`src/rtl/decode_hazard_stage.sv`:
```
// MIPS decode stage and ID/EX register: load-latency scoreboard, EX valid/ready hold, flush.
// Optional writeback-to-decode operand bypass enabled by defining DECODE_WB_BYPASS_EN.
module decode_hazard_stage #(
  parameter int DATA_W   = 32,
  parameter int CTRL_W   = 24,
  parameter int LOAD_LAT = 1
) (
  input  logic              clock,
  input  logic              reset,
  input  logic              if_id_valid,
  input  logic [31:0]       if_id_instrucao,
  input  logic [DATA_W-1:0] if_id_proximopc,
  input  logic [CTRL_W-1:0] ctl_bundle,
  input  logic [4:0]        ctl_regdest,
  input  logic              ctl_writereg,
  input  logic              ctl_isload,
  input  logic              ctl_usesrs,
  input  logic              ctl_usesrt,
  input  logic [DATA_W-1:0] reg_id_dataa,
  input  logic [DATA_W-1:0] reg_id_datab,
  input  logic              wb_we,
  input  logic [4:0]        wb_addr,
  input  logic [DATA_W-1:0] wb_data,
  input  logic              ex_ready,
  input  logic              ex_flush,
  output logic [4:0]        id_reg_addra,
  output logic [4:0]        id_reg_addrb,
  output logic              id_if_stall,
  output logic [DATA_W-1:0] id_if_pcimd2ext,
  output logic              id_ex_valid,
  output logic [CTRL_W-1:0] id_ex_ctrl,
  output logic [DATA_W-1:0] id_ex_rega,
  output logic [DATA_W-1:0] id_ex_regb,
  output logic [DATA_W-1:0] id_ex_imedext,
  output logic [DATA_W-1:0] id_ex_proximopc,
  output logic [4:0]        id_ex_regdest,
  output logic              id_ex_writereg,
  output logic [1:0]        id_state
);

  typedef enum logic [1:0] {
    ST_RUN  = 2'd0,
    ST_HAZ  = 2'd1,
    ST_HOLD = 2'd2
  } state_t;

  function automatic logic signed [DATA_W-1:0] sext16(input logic [15:0] v);
    return {{(DATA_W-16){v[15]}}, v};
  endfunction

  state_t state_q, state_d;

  logic [4:0]               rs, rt;
  logic signed [DATA_W-1:0] imm_ext;
  logic [DATA_W-1:0]        opa, opb;
  logic                     hazard, issue, sb_new_v, stall;

  logic [LOAD_LAT-1:0]      sb_v;
  logic [4:0]               sb_dest [LOAD_LAT];

  logic                     vld_p1, writereg_p1;
  logic [CTRL_W-1:0]        ctrl_p1;
  logic [4:0]               regdest_p1;
  logic [DATA_W-1:0]        rega_p1, regb_p1, proximopc_p1;
  logic signed [DATA_W-1:0] imedext_p1;

  assign rs           = if_id_instrucao[25:21];
  assign rt           = if_id_instrucao[20:16];
  assign imm_ext      = sext16(if_id_instrucao[15:0]);
  assign id_reg_addra = rs;
  assign id_reg_addrb = rt;

  // Branch target wraps modulo 2^DATA_W.
  assign id_if_pcimd2ext = if_id_proximopc + {imm_ext[DATA_W-3:0], 2'b00};

`ifdef DECODE_WB_BYPASS_EN
  assign opa = (wb_we && (wb_addr != 5'd0) && (wb_addr == rs)) ? wb_data : reg_id_dataa;
  assign opb = (wb_we && (wb_addr != 5'd0) && (wb_addr == rt)) ? wb_data : reg_id_datab;
  logic [5:0] unused_opcode;
  assign unused_opcode = if_id_instrucao[31:26];
`else
  assign opa = reg_id_dataa;
  assign opb = reg_id_datab;
  logic unused_wb;
  assign unused_wb = ^{wb_we, wb_addr, wb_data, if_id_instrucao[31:26]};
`endif

  // Any in-flight load whose destination is read by the instruction in ID blocks it.
  always_comb begin
    hazard = 1'b0;
    for (int k = 0; k < LOAD_LAT; k++) begin
      if (sb_v[k] && (sb_dest[k] != 5'd0)) begin
        if ((ctl_usesrs && (rs == sb_dest[k])) || (ctl_usesrt && (rt == sb_dest[k])))
          hazard = 1'b1;
      end
    end
    hazard = hazard & if_id_valid;
  end

  assign issue    = if_id_valid & ~hazard & ex_ready & ~ex_flush;
  assign sb_new_v = issue & ctl_isload & ctl_writereg & (ctl_regdest != 5'd0);

  always_comb begin
    state_d = ST_RUN;
    stall   = 1'b0;
    if (ex_flush) begin
      state_d = ST_RUN;
    end else if (!ex_ready) begin
      state_d = ST_HOLD;
      stall   = 1'b1;
    end else if (hazard) begin
      state_d = ST_HAZ;
      stall   = 1'b1;
    end
    if (reset) stall = 1'b0;
  end

  assign id_if_stall = stall;
  assign id_state    = state_q;

  always_ff @(posedge clock) begin
    if (reset) state_q <= ST_RUN;
    else       state_q <= state_d;
  end

  // Scoreboard advances only when EX accepts; the oldest entry falls off the end.
  always_ff @(posedge clock) begin
    if (reset) begin
      sb_v <= '0;
    end else if (ex_ready) begin
      sb_v[0] <= sb_new_v;
      for (int k = 1; k < LOAD_LAT; k++) sb_v[k] <= sb_v[k-1];
    end
  end

  always_ff @(posedge clock) begin
    if (ex_ready) begin
      sb_dest[0] <= ctl_regdest;
      for (int k = 1; k < LOAD_LAT; k++) sb_dest[k] <= sb_dest[k-1];
    end
  end

  // ---- ID -> EX boundary (p1) ----
  always_ff @(posedge clock) begin
    if (reset) begin
      vld_p1       <= 1'b0;
      ctrl_p1      <= '0;
      regdest_p1   <= '0;
      writereg_p1  <= 1'b0;
      rega_p1      <= '0;
      regb_p1      <= '0;
      imedext_p1   <= '0;
      proximopc_p1 <= '0;
    end else if (issue) begin
      vld_p1       <= 1'b1;
      ctrl_p1      <= ctl_bundle;
      regdest_p1   <= ctl_regdest;
      writereg_p1  <= ctl_writereg;
      rega_p1      <= opa;
      regb_p1      <= opb;
      imedext_p1   <= imm_ext;
      proximopc_p1 <= if_id_proximopc;
    end else if (ex_flush || ex_ready) begin
      vld_p1      <= 1'b0;
      ctrl_p1     <= '0;
      regdest_p1  <= '0;
      writereg_p1 <= 1'b0;
    end
  end

  assign id_ex_valid     = vld_p1;
  assign id_ex_ctrl      = ctrl_p1;
  assign id_ex_rega      = rega_p1;
  assign id_ex_regb      = regb_p1;
  assign id_ex_imedext   = imedext_p1;
  assign id_ex_proximopc = proximopc_p1;
  assign id_ex_regdest   = regdest_p1;
  assign id_ex_writereg  = writereg_p1;

endmodule

```
`config.mk`:
```
export PLATFORM = ihp-sg13g2
export DESIGN_NAME = decode_hazard_stage
export DESIGN_NICKNAME = d
export VERILOG_FILES = /design/src/rtl/decode_hazard_stage.sv
export SDC_FILE = /design/constraint.sdc
export NUM_CORES = 1
export LEC_CHECK = 0
export BUFFER_PORTS_ARGS = -buffer_cell sg13g2_buf_2
export CAP_MARGIN = 20
export CORE_AREA = 18 18 199 202
export DETAILED_ROUTE_END_ITERATION = 10
export DIE_AREA = 0 0 217 220
export GPL_TIMING_DRIVEN = 0
export PLACE_DENSITY_LB_ADDON = 0.25
export SYNTH_ARGS = -nofsm -noshare
export SYNTH_HDL_FRONTEND = slang
export SYNTH_SLANG_ARGS = --single-unit
```
`constraint.sdc`:
```
create_clock -name clock -period 1.3 [get_ports clock]
set_input_delay 0 -clock clock [delete_from_list [all_inputs] [get_ports clock]]
set_output_delay 0 -clock clock [all_outputs]
set_load 0.02 [all_outputs]
```
==> results.json, run 1 <==
{
  "cellLeakagePower_nw": 714,
  "ys_top_cells_by_area": "dfrbpq_1 52%, nand2_1 13%, a21oi_1 7.8%, buf_1 3.7%, xnor2_1 3.0%",
  "portBuffers": 346,
  "worst-setup-path-type": "reg2reg",
  "nWellTaps": 0,
  "yosysSeqAreaShare": 0.524,
  "worstPathArrival_ns": 2.03,
  "rr_endpoint": "id_ex_ctrl[23]",
  "numClockSinks": 151,
  "gp_congestion": 0.593,
  "min_path_cells": 6,
  "hp-class": "in2reg",
  "r2r-start": "sb_dest[0][3]",
  "dieWidth_um": 217,
  "die_h_um": 220,
  "fanout_violations": 1,
  "synthTopCellsByCount": "247 x nand2_1, 151 x dfrbpq_1, 122 x a21oi_1",
  "yosys_warnings": 1,
  "relSlewSlack": 0.885,
  "critPathCaptureType": "register",
  "finalHoldViolCount": 0,
  "cts.root.buffer_cell": "buf_8",
  "rsz0062_at_grt": "yes",
  "cts-buffers-inserted": 49,
  "fillers": 1182,
  "start_kind": "register",
  "antennaDiodeCount": 0,
  "regToRegSetupSlack_ns": -0.49,
  "hold_start": "if_id_valid",
  "core_area_um2": 32700,
  "grt_pass1_vias": 9548,
  "ant_nets": 0,
  "period_share": 1.37,
  "viasPerCell": 5.50,
  "drive_gt1_frac": 0.402,
  "yosys.area.top_type": "dfrbpq_1",
  "cts_buffer_depth": 3,
  "required_ns": 1.54,
  "vdd_ir_drop_max_mv": 18.7,
  "final_core_util": 0.797,
  "insertion_delay_ns": 0.37,
  "cap_violations": 0,
  "overflow": 0,
  "drt-initial-drc-count": 683,
  "status": "complete, but fails checks",
  "grtUsageTotal": 0.132,
  "synth_area_um2": 14100,
  "power_density_nw_per_um2": 534,
  "critPathMaxFanout": 8,
  "start_util": 0.431,
  "rr_worst_depth": 13,
  "tritoncts": "done",
  "firstDrtPassIters": 5,
  "layout-area-overhead-vs-synth_pct": 84.8,
  "worst_slack_ns": -0.485,
  "synth_seq_cells": 151,
  "power.total_w": 0.0139,
  "violations": "fanout limit, setup timing",
  "cts_max_level": 5,
  "post_synth_num_cell_types": 33,
  "period_minus_slack_ns": 1.79,
  "worst_pin_slew_ns": 0.287,
  "fin_skew_ns": 0.00382,
  "die_area_um2": 47700,
  "post-dp-hpwl_mm": 33.4,
  "post-synth-top-count-cell": "nand2_1",
  "synth_area_per_cell_um2": 15.9,
  "grt_max_degree": 17,
  "setup_viol": 170,
  "netlist.area_leader.share": 0.524,
  "synthFlopType": "dfrbpq_1",
  "grt_pass1_wl_mm": 71.7,
  "routedWlPerCell_um": 29.4,
  "nNetsFinal": 1921,
  "vias": 9479,
  "synth_cells": 891,
  "grt_antenna_before_repair": 0,
  "drt_wl_total_mm": 50.7,
  "max_freq_ghz": 0.560,
  "drc": 0,
  "drv_slew": 0,
  "io_pins": 408,
  "whs_endpoint": "id_ex_valid",
  "rows": 48,
  "clk_pin_slew_ns": 0.03
}
## kinds of logic after synthesis
family | share of synthesized area
DFF | 0.524
buffers and inverters | 0.0653
xor gates and xnor gates | 0.0545
muxes | 0.0195
other | 0.000514
and+or+nand+nor | 0.207
AOI/OAI and AO/OA | 0.129
## through the flow
step	area [µm²]	hold slack [ns]	std cells	worst slack, ns	TNS, ns
floorplan	15500	0.0581	1041	-0.0103	-0.895
global placement	18600	0.158	1387	-0.328	-34.58
detailed placement	19000	0.158	1439	-0.858	-86.51
CTS	25200	-0.199	1698	-0.292	-38.23
global route	26100	0.126	1725	-0.552	-78.05
finish	26100	0.142	1725	-0.485	-64.12
## registers in the layout, indices dropped and copies added, names as in the netlist, 2 cells and up
register and count:
id_ex_proximopc 32, id_ex_imedext 16, id_ex_rega 32, sb_dest 5, id_ex_regdest 5, id_state 2, id_ex_regb 32, id_ex_ctrl 24
## layer usage
layer / share of wire / global-route usage / up-vias / wire length (µm)
Metal5: 0.00032 / 0 / - / 16
Metal4: 0.076 / 0.00737 / 3 / 3850
Metal3: 0.39 / 0.189 / 448 / 19700
Metal2: 0.54 / 0.352 / 4459 / 27100
Metal1: - / - / 4569 / -
## worst max-delay path by stage
| stage | from | to | slack, ns | depth (start not counted) |
|---|---|---|---|---|
| finish | sb_dest[0][3] | id_ex_ctrl[23] | -0.49 | 13 |
| global route | sb_dest[0][3] | id_ex_ctrl[23] | -0.55 | 13 |
| CTS | sb_dest[0][2] | id_ex_rega[18] | -0.29 | 13 |
| detailed placement | sb_dest[0][3] | id_ex_proximopc[18] | -0.86 | 13 |
| global placement | if_id_proximopc[2] | id_if_pcimd2ext[26] | -0.33 | 12 |
| floorplan | sb_dest[0][3] | id_ex_proximopc[22] | -0.01 | 11 |
## layout by cell type, fill, tap and decap left out, types with 37 or more instances in the layout
| master | instances |
|---|---|
| nor2_1 | 49 |
| dlygate4sd3_1 | 147 |
| a21oi_2 | 85 |
| buf_8 | 67 |
| nand2_1 | 141 |
| a21oi_1 | 37 |
| buf_16 | 54 |
| tiehi | 151 |
| buf_2 | 356 |
| dfrbpq_1 | 145 |
| nand2_2 | 106 |
| buf_1 | 140 |
## critical path: stages (launching register included)
cell and delay (ns):
dfrbpq_2 0.20, xor2_1 0.12, nor4_2 0.15, nand3_1 0.13, a221oi_1 0.24, buf_1 0.14, nor2b_2 0.05, and2_1 0.09
buf_8 0.09, buf_1 0.08, buf_8 0.09, buf_16 0.08, a22oi_1 0.14, nor2_1 0.06
## cell type report
class,count,area (µm²),share of cell area
tie,151,1100,0.0420
clock inverter,9,49.0,0.00188
clock buffer,50,1510,0.0579
timing repair buffer,631,7940,0.304
inverter,11,63.5,0.00243
buffer,92,1350,0.0518
sequential,151,7410,0.284
multi-input combinational,630,6680,0.256
## what timing repair did
action | 4_1_cts | 5_1_grt
pin swaps | 113 | 98
setup endpoints to repair | 165 | 180
setup buffers | 60 | 46
resized for setup | 258 | 125
hold buffers | 146 | 1
hold endpoints to repair | 151 | 1
## report_power, final
group	switching, W	internal, W
Sequential	0.0000595	0.00647
Combinational	0.000974	0.00105
Clock	0.00170	0.00368
Total	0.00274	0.0112
No activity file was read; power rests on OpenSTA's default activity.
==> inputs of run 2 (changes only) <==
--- a/config.mk
+++ b/config.mk
@@ -7,9 +7,11 @@
 export LEC_CHECK = 0
 export BUFFER_PORTS_ARGS = -buffer_cell sg13g2_buf_2
 export CAP_MARGIN = 20
-export CORE_AREA = 18 18 199 202
+export CELL_PAD_IN_SITES_DETAIL_PLACEMENT = 1
+export CELL_PAD_IN_SITES_GLOBAL_PLACEMENT = 2
+export CORE_AREA = 30 30 265 268
 export DETAILED_ROUTE_END_ITERATION = 10
-export DIE_AREA = 0 0 217 220
+export DIE_AREA = 0 0 295 298
 export GPL_TIMING_DRIVEN = 0
 export PLACE_DENSITY_LB_ADDON = 0.25
 export SYNTH_ARGS = -nofsm -noshare
==> results.json, run 2 (same netlist as run 1, synthesis figures left out) <==
{
  "p_seq_frac": 0.464,
  "core_area_um2": 55000,
  "die_h_um": 298,
  "cts_buffer_depth": 3,
  "grtUsageTotal": 0.0836,
  "combPwrFrac": 0.145,
  "firstDrtPassIters": 4,
  "intPower_w": 0.0112,
  "metal3WireLength_mm": 24.7,
  "die_area_um2": 87900,
  "tritoncts": "done",
  "nNetsFinal": 1903,
  "viasPerCell": 5.09,
  "ant_nets": 0,
  "start_util": 0.257,
  "pwr-share-clk": 0.391,
  "post-dp-hpwl_mm": 44.0,
  "wl_metal2_mm": 32.0,
  "setup_viol": 169,
  "critPathCaptureType": "register",
  "drv_slew": 0,
  "tns_ns": -44.40,
  "clk_pin_slew_ns": 0.03,
  "grt_pass1_wl_mm": 80.9,
  "r2r-start": "sb_dest[0][3]",
  "cts.root.buffer_cell": "buf_8",
  "drc": 0,
  "switchingPower_w": 0.00285,
  "grt_max_degree": 17,
  "start_kind": "register",
  "rr_endpoint": "id_ex_rega[23]",
  "final_core_util": 0.477,
  "worst-setup-path-type": "reg2reg",
  "period_share": 1.26,
  "fanout_violations": 1,
  "hold_start": "reset",
  "final_cell_mix": "359 x buf_2, 151 x tiehi, 147 x dlygate4sd3_1, 146 x dfrbpq_1, 135 x nand2_1",
  "cap_violations": 0,
  "overflow": 0,
  "rr_worst_depth": 13,
  "worst_slack_ns": -0.337,
  "cts-buffers-inserted": 49,
  "drive_gt1_frac": 0.415,
  "worstPathArrival_ns": 1.87,
  "nWellTaps": 0,
  "io_pins": 408,
  "violations": "fanout limit, setup timing",
  "relSlewSlack": 0.876,
  "dieWidth_um": 295,
  "cellLeakagePower_nw": 1900,
  "worst_pin_slew_ns": 0.312,
  "gp_congestion": 0.583,
  "whs_endpoint": "id_ex_regb[6]",
  "antennaDiodeCount": 0,
  "min_path_cells": 4,
  "vias": 8684,
  "regToRegSetupSlack_ns": -0.34,
  "finalHoldViolCount": 0,
  "insertion_delay_ns": 0.37,
  "p_sw_frac": 0.203,
  "portBuffers": 346,
  "pre_cts_ws_ns": -0.958,
  "max_freq_ghz": 0.611,
  "drt_wl_total_mm": 57.3,
  "numClockSinks": 151,
  "status": "complete, but fails checks",
  "wl_metal4_um": 586,
  "vdd_ir_drop_max_mv": 14.4,
  "crit_start": "sb_dest[0][3]",
  "required_ns": 1.54,
  "rows": 62,
  "routedWlPerCell_um": 33.5,
  "final_common_cell": "buf_2",
  "fin_skew_ns": 0.00638,
  "cts_max_level": 5,
  "drt-initial-drc-count": 402,
  "grt_antenna_before_repair": 0,
  "rsz0062_at_grt": "yes",
  "critPathMaxFanout": 8,
  "period_minus_slack_ns": 1.64,
  "layout-area-overhead-vs-synth_pct": 85.8,
  "grt_pass1_vias": 9737,
  "power.total_w": 0.0141,
  "hp-class": "in2reg",
  "power_density_nw_per_um2": 536
}
-- run 2: cell count changes in the layout (fill, tap and decap cells not counted), sizes merged --
cell,change
buf,-18
-- run 2: cell type report --
| type | count | area [µm²] |
|---|---|---|
| Sequential cell | 151 | 7410 |
| Timing Repair Buffer | 615 | 8000 |
| Inverter | 11 | 63.5 |
| Buffer | 90 | 1410 |
| Fill cell | 3706 | 28800 |
| Tie cell | 151 | 1100 |
| Multi-Input combinational cell | 630 | 6710 |
| Clock inverter | 9 | 49.0 |
| Clock buffer | 50 | 1510 |
-- run 2: repair_timing --
action | in CTS | in global routing
setup buffers | 57 | 26
hold buffers | 147 | 0
resized for setup | 235 | 177
pin swaps | 97 | 123
endpoints found under the setup margin | 167 | 177
endpoints found under the hold margin | 151 | 0
-- run 2: per-layer routing --
layer | GRT usage | part of all wire | vias up
Metal4 | 0.00150 | 0.010 | 2
Metal2 | 0.209 | 0.56 | 4069
Metal3 | 0.131 | 0.43 | 80
Metal1 | - | - | 4533
Metal5 | 0 | 0.00026 | -
-- run 2: worst max-delay path, stage by stage, from the launching register on --
cell and delay [ns]:
dfrbpq_2 0.19, xor2_1 0.12, nor4_2 0.14, nand3_1 0.10, a221oi_1 0.25, nor2b_2 0.09, and2_1 0.10, buf_8 0.09
buf_2 0.09, buf_2 0.08, buf_8 0.08, buf_16 0.08, nand2_1 0.04, a21oi_1 0.05
-- run 2: how the worst max path moves through the flow --
stage	endpoint	slack (ns)	cells past startpoint
after global placement	id_if_pcimd2ext[26]	-0.36	12
after detailed placement	id_ex_proximopc[19]	-0.96	13
final	id_ex_rega[23]	-0.34	13
after global routing	id_ex_regb[11]	-0.51	13
after CTS	id_ex_rega[5]	-0.32	13
after floorplan	id_ex_proximopc[22]	-0.01	11
-- run 2: per-stage QoR --
step | hold WS [ns] | instances | instance area (µm²)
global route | 0.0749 | 1707 | 26200
global placement | 0.155 | 1387 | 18600
floorplan | 0.0581 | 1041 | 15500
detailed placement | 0.160 | 1439 | 19000
CTS | 0.0792 | 1695 | 25100
finish | 0.0797 | 1707 | 26200
-- run 2: power groups by stage --
stage,Sequential [W],Combinational (W),Clock [W]
2_1_floorplan,0.00664,0.000657,0
3_3_place_gp,0.00658,0.00133,0
3_5_place_dp,0.00658,0.00139,0
4_1_cts,0.00652,0.00191,0.00561
5_1_grt,0.00653,0.00220,0.00583
6_report,0.00652,0.00204,0.00550
==> inputs of run 3 (changes only) <==
--- a/config.mk
+++ b/config.mk
@@ -9,11 +9,12 @@
 export CAP_MARGIN = 20
 export CELL_PAD_IN_SITES_DETAIL_PLACEMENT = 1
 export CELL_PAD_IN_SITES_GLOBAL_PLACEMENT = 2
-export CORE_AREA = 30 30 265 268
+export CORE_AREA = 30 30 254 279
 export DETAILED_ROUTE_END_ITERATION = 10
-export DIE_AREA = 0 0 295 298
+export DIE_AREA = 0 0 284 309
 export GPL_TIMING_DRIVEN = 0
-export PLACE_DENSITY_LB_ADDON = 0.25
+export PLACE_DENSITY = 0.84
+export SKIP_LAST_GASP = 1
 export SYNTH_ARGS = -nofsm -noshare
 export SYNTH_HDL_FRONTEND = slang
 export SYNTH_SLANG_ARGS = --single-unit
==> results.json, run 3 (same netlist as run 1, synthesis figures left out) <==
{
  "status": "complete, but fails checks",
  "violations": "fanout limit, setup timing",
  "die_area_um2": 87800,
  "combPwrFrac": 0.152,
  "required_ns": 1.55,
  "worst_pin_slew_ns": 0.323,
  "drv_slew": 0,
  "nNetsFinal": 1920,
  "cts.root.buffer_cell": "buf_8",
  "p_seq_frac": 0.463,
  "worst_slack_ns": -0.374,
  "grt_max_degree": 17,
  "viasPerCell": 5.32,
  "power.total_w": 0.0141,
  "dp.cells": 1439,
  "vias": 9158,
  "worst-setup-path-type": "reg2reg",
  "critPathMaxFanout": 8,
  "grtUsageTotal": 0.0878,
  "fin_skew_ns": 0.0104,
  "final_common_cell": "buf_2",
  "grt_pass1_wl_mm": 84.0,
  "overflow": 0,
  "critPathCaptureType": "register",
  "portBuffers": 346,
  "period_minus_slack_ns": 1.67,
  "multi_input_area_um2": 6600,
  "p_sw_frac": 0.203,
  "antennaDiodeCount": 0,
  "cap_violations": 0,
  "die_h_um": 309,
  "grt_pass1_vias": 9833,
  "fanout_violations": 1,
  "finish.instance_area_um2": 26400,
  "cts_buffer_depth": 3,
  "cts_max_level": 5,
  "power_density_nw_per_um2": 534,
  "start_util": 0.257,
  "ant_nets": 0,
  "tritoncts": "done",
  "use_metal3": 0.132,
  "routedWlPerCell_um": 35.8,
  "insertion_delay_ns": 0.38,
  "max_freq_ghz": 0.597,
  "dpl_cell_area_um2": 19000,
  "grt_busiest_layer": "Metal2",
  "switchingPower_w": 0.00286,
  "instances_no_fill": 1723,
  "worstPathArrival_ns": 1.92,
  "rsz0062_at_grt": "yes",
  "regArea_um2": 7410,
  "hp-class": "in2reg",
  "core_area_um2": 55000,
  "cellLeakagePower_nw": 1880,
  "relSlewSlack": 0.871,
  "fillers": 3721,
  "drt_wl_total_mm": 61.7,
  "layout-area-overhead-vs-synth_pct": 87.1,
  "grt_util_metal4": 0.00217,
  "cts-buffers-inserted": 49,
  "fin_hold_ws_ns": 0.169,
  "drive_gt1_frac": 0.397,
  "drc": 0,
  "period_share": 1.29,
  "pwr-share-clk": 0.386,
  "vdd_ir_drop_max_mv": 13.5,
  "clk_pin_slew_ns": 0.03,
  "setup_viol": 166,
  "nWellTaps": 0,
  "metal2_usage": 0.228,
  "finalHoldViolCount": 0,
  "intPower_w": 0.0112,
  "rows": 65,
  "grt_antenna_before_repair": 0,
  "numClockSinks": 151,
  "start_kind": "register",
  "final_cell_mix": "351 x buf_2, 152 x dlygate4sd3_1, 151 x tiehi, 149 x nand2_1, 146 x dfrbpq_1",
  "gp_congestion": 0.596,
  "drt-initial-drc-count": 560,
  "firstDrtPassIters": 7,
  "io_pins": 408,
  "dieWidth_um": 284,
  "post-dp-hpwl_mm": 44.3
}
run 3: area by class of cell:
class                      instances  area share
clock buffer                      49      0.0569
clock inverter                     9     0.00185
buffer                            89      0.0511
inverter                          11     0.00240
sequential                       151       0.280
timing repair buffer             633       0.316
tie                              151      0.0415
multi-input combinational        630       0.250
run 3: final timing paths:
check                startpoint            endpoint  slack, ns  cells after the start
min reg2reg  id_ex_proximopc[7]  id_ex_proximopc[7]       0.29                      2
max reg2reg       sb_dest[0][3]      id_ex_ctrl[23]      -0.37                     12
max               sb_dest[0][3]      id_ex_ctrl[23]      -0.37                     12
min            reg_id_dataa[25]      id_ex_rega[25]       0.17                      4
run 3: timing repair:
action | CTS | global route
setup endpoints to repair | 166 | 169
gates resized for setup | 208 | 186
hold endpoints to repair | 151 | 0
pin swaps | 89 | 97
hold buffers | 152 | 0
setup buffers | 63 | 27
run 3: power by group through the flow:
| stage | registers (W) | logic, W | clock network, W |
|---|---|---|---|
| finish | 0.00653 | 0.00214 | 0.00544 |
| global route | 0.00653 | 0.00228 | 0.00575 |
| CTS | 0.00652 | 0.00194 | 0.00552 |
| detailed placement | 0.00658 | 0.00140 | 0 |
| global placement | 0.00657 | 0.00134 | 0 |
| floorplan | 0.00664 | 0.000657 | 0 |
run 3: per-layer routing:
layer   routed length [µm]  vias to the layer above
Metal1                   -                     4577
Metal2               34900                     4407
Metal3               25300                      174
Metal4                1530                        0
Metal5                   0                        -
run 3: per-stage QoR:
stage	TNS (ns)	setup slack, ns	utilization
2_1_floorplan	-0.895	-0.0103	-
3_3_place_gp	-39.18	-0.319	0.339
3_5_place_dp	-80.20	-0.869	0.346
4_1_cts	-35.56	-0.301	0.457
5_1_grt	-69.93	-0.522	0.481
6_report	-46.68	-0.374	0.481
run 3: worst max-delay path, stage by stage, from the launching register on:
cell      delay (ns)
dfrbpq_2        0.19
xor2_1          0.11
nor4_2          0.15
nand3_1         0.11
a221oi_1        0.25
nor2b_2         0.09
and2_1          0.10
buf_8           0.09
buf_2           0.09
buf_16          0.08
buf_16          0.07
a22oi_1         0.15
nor2_2          0.06
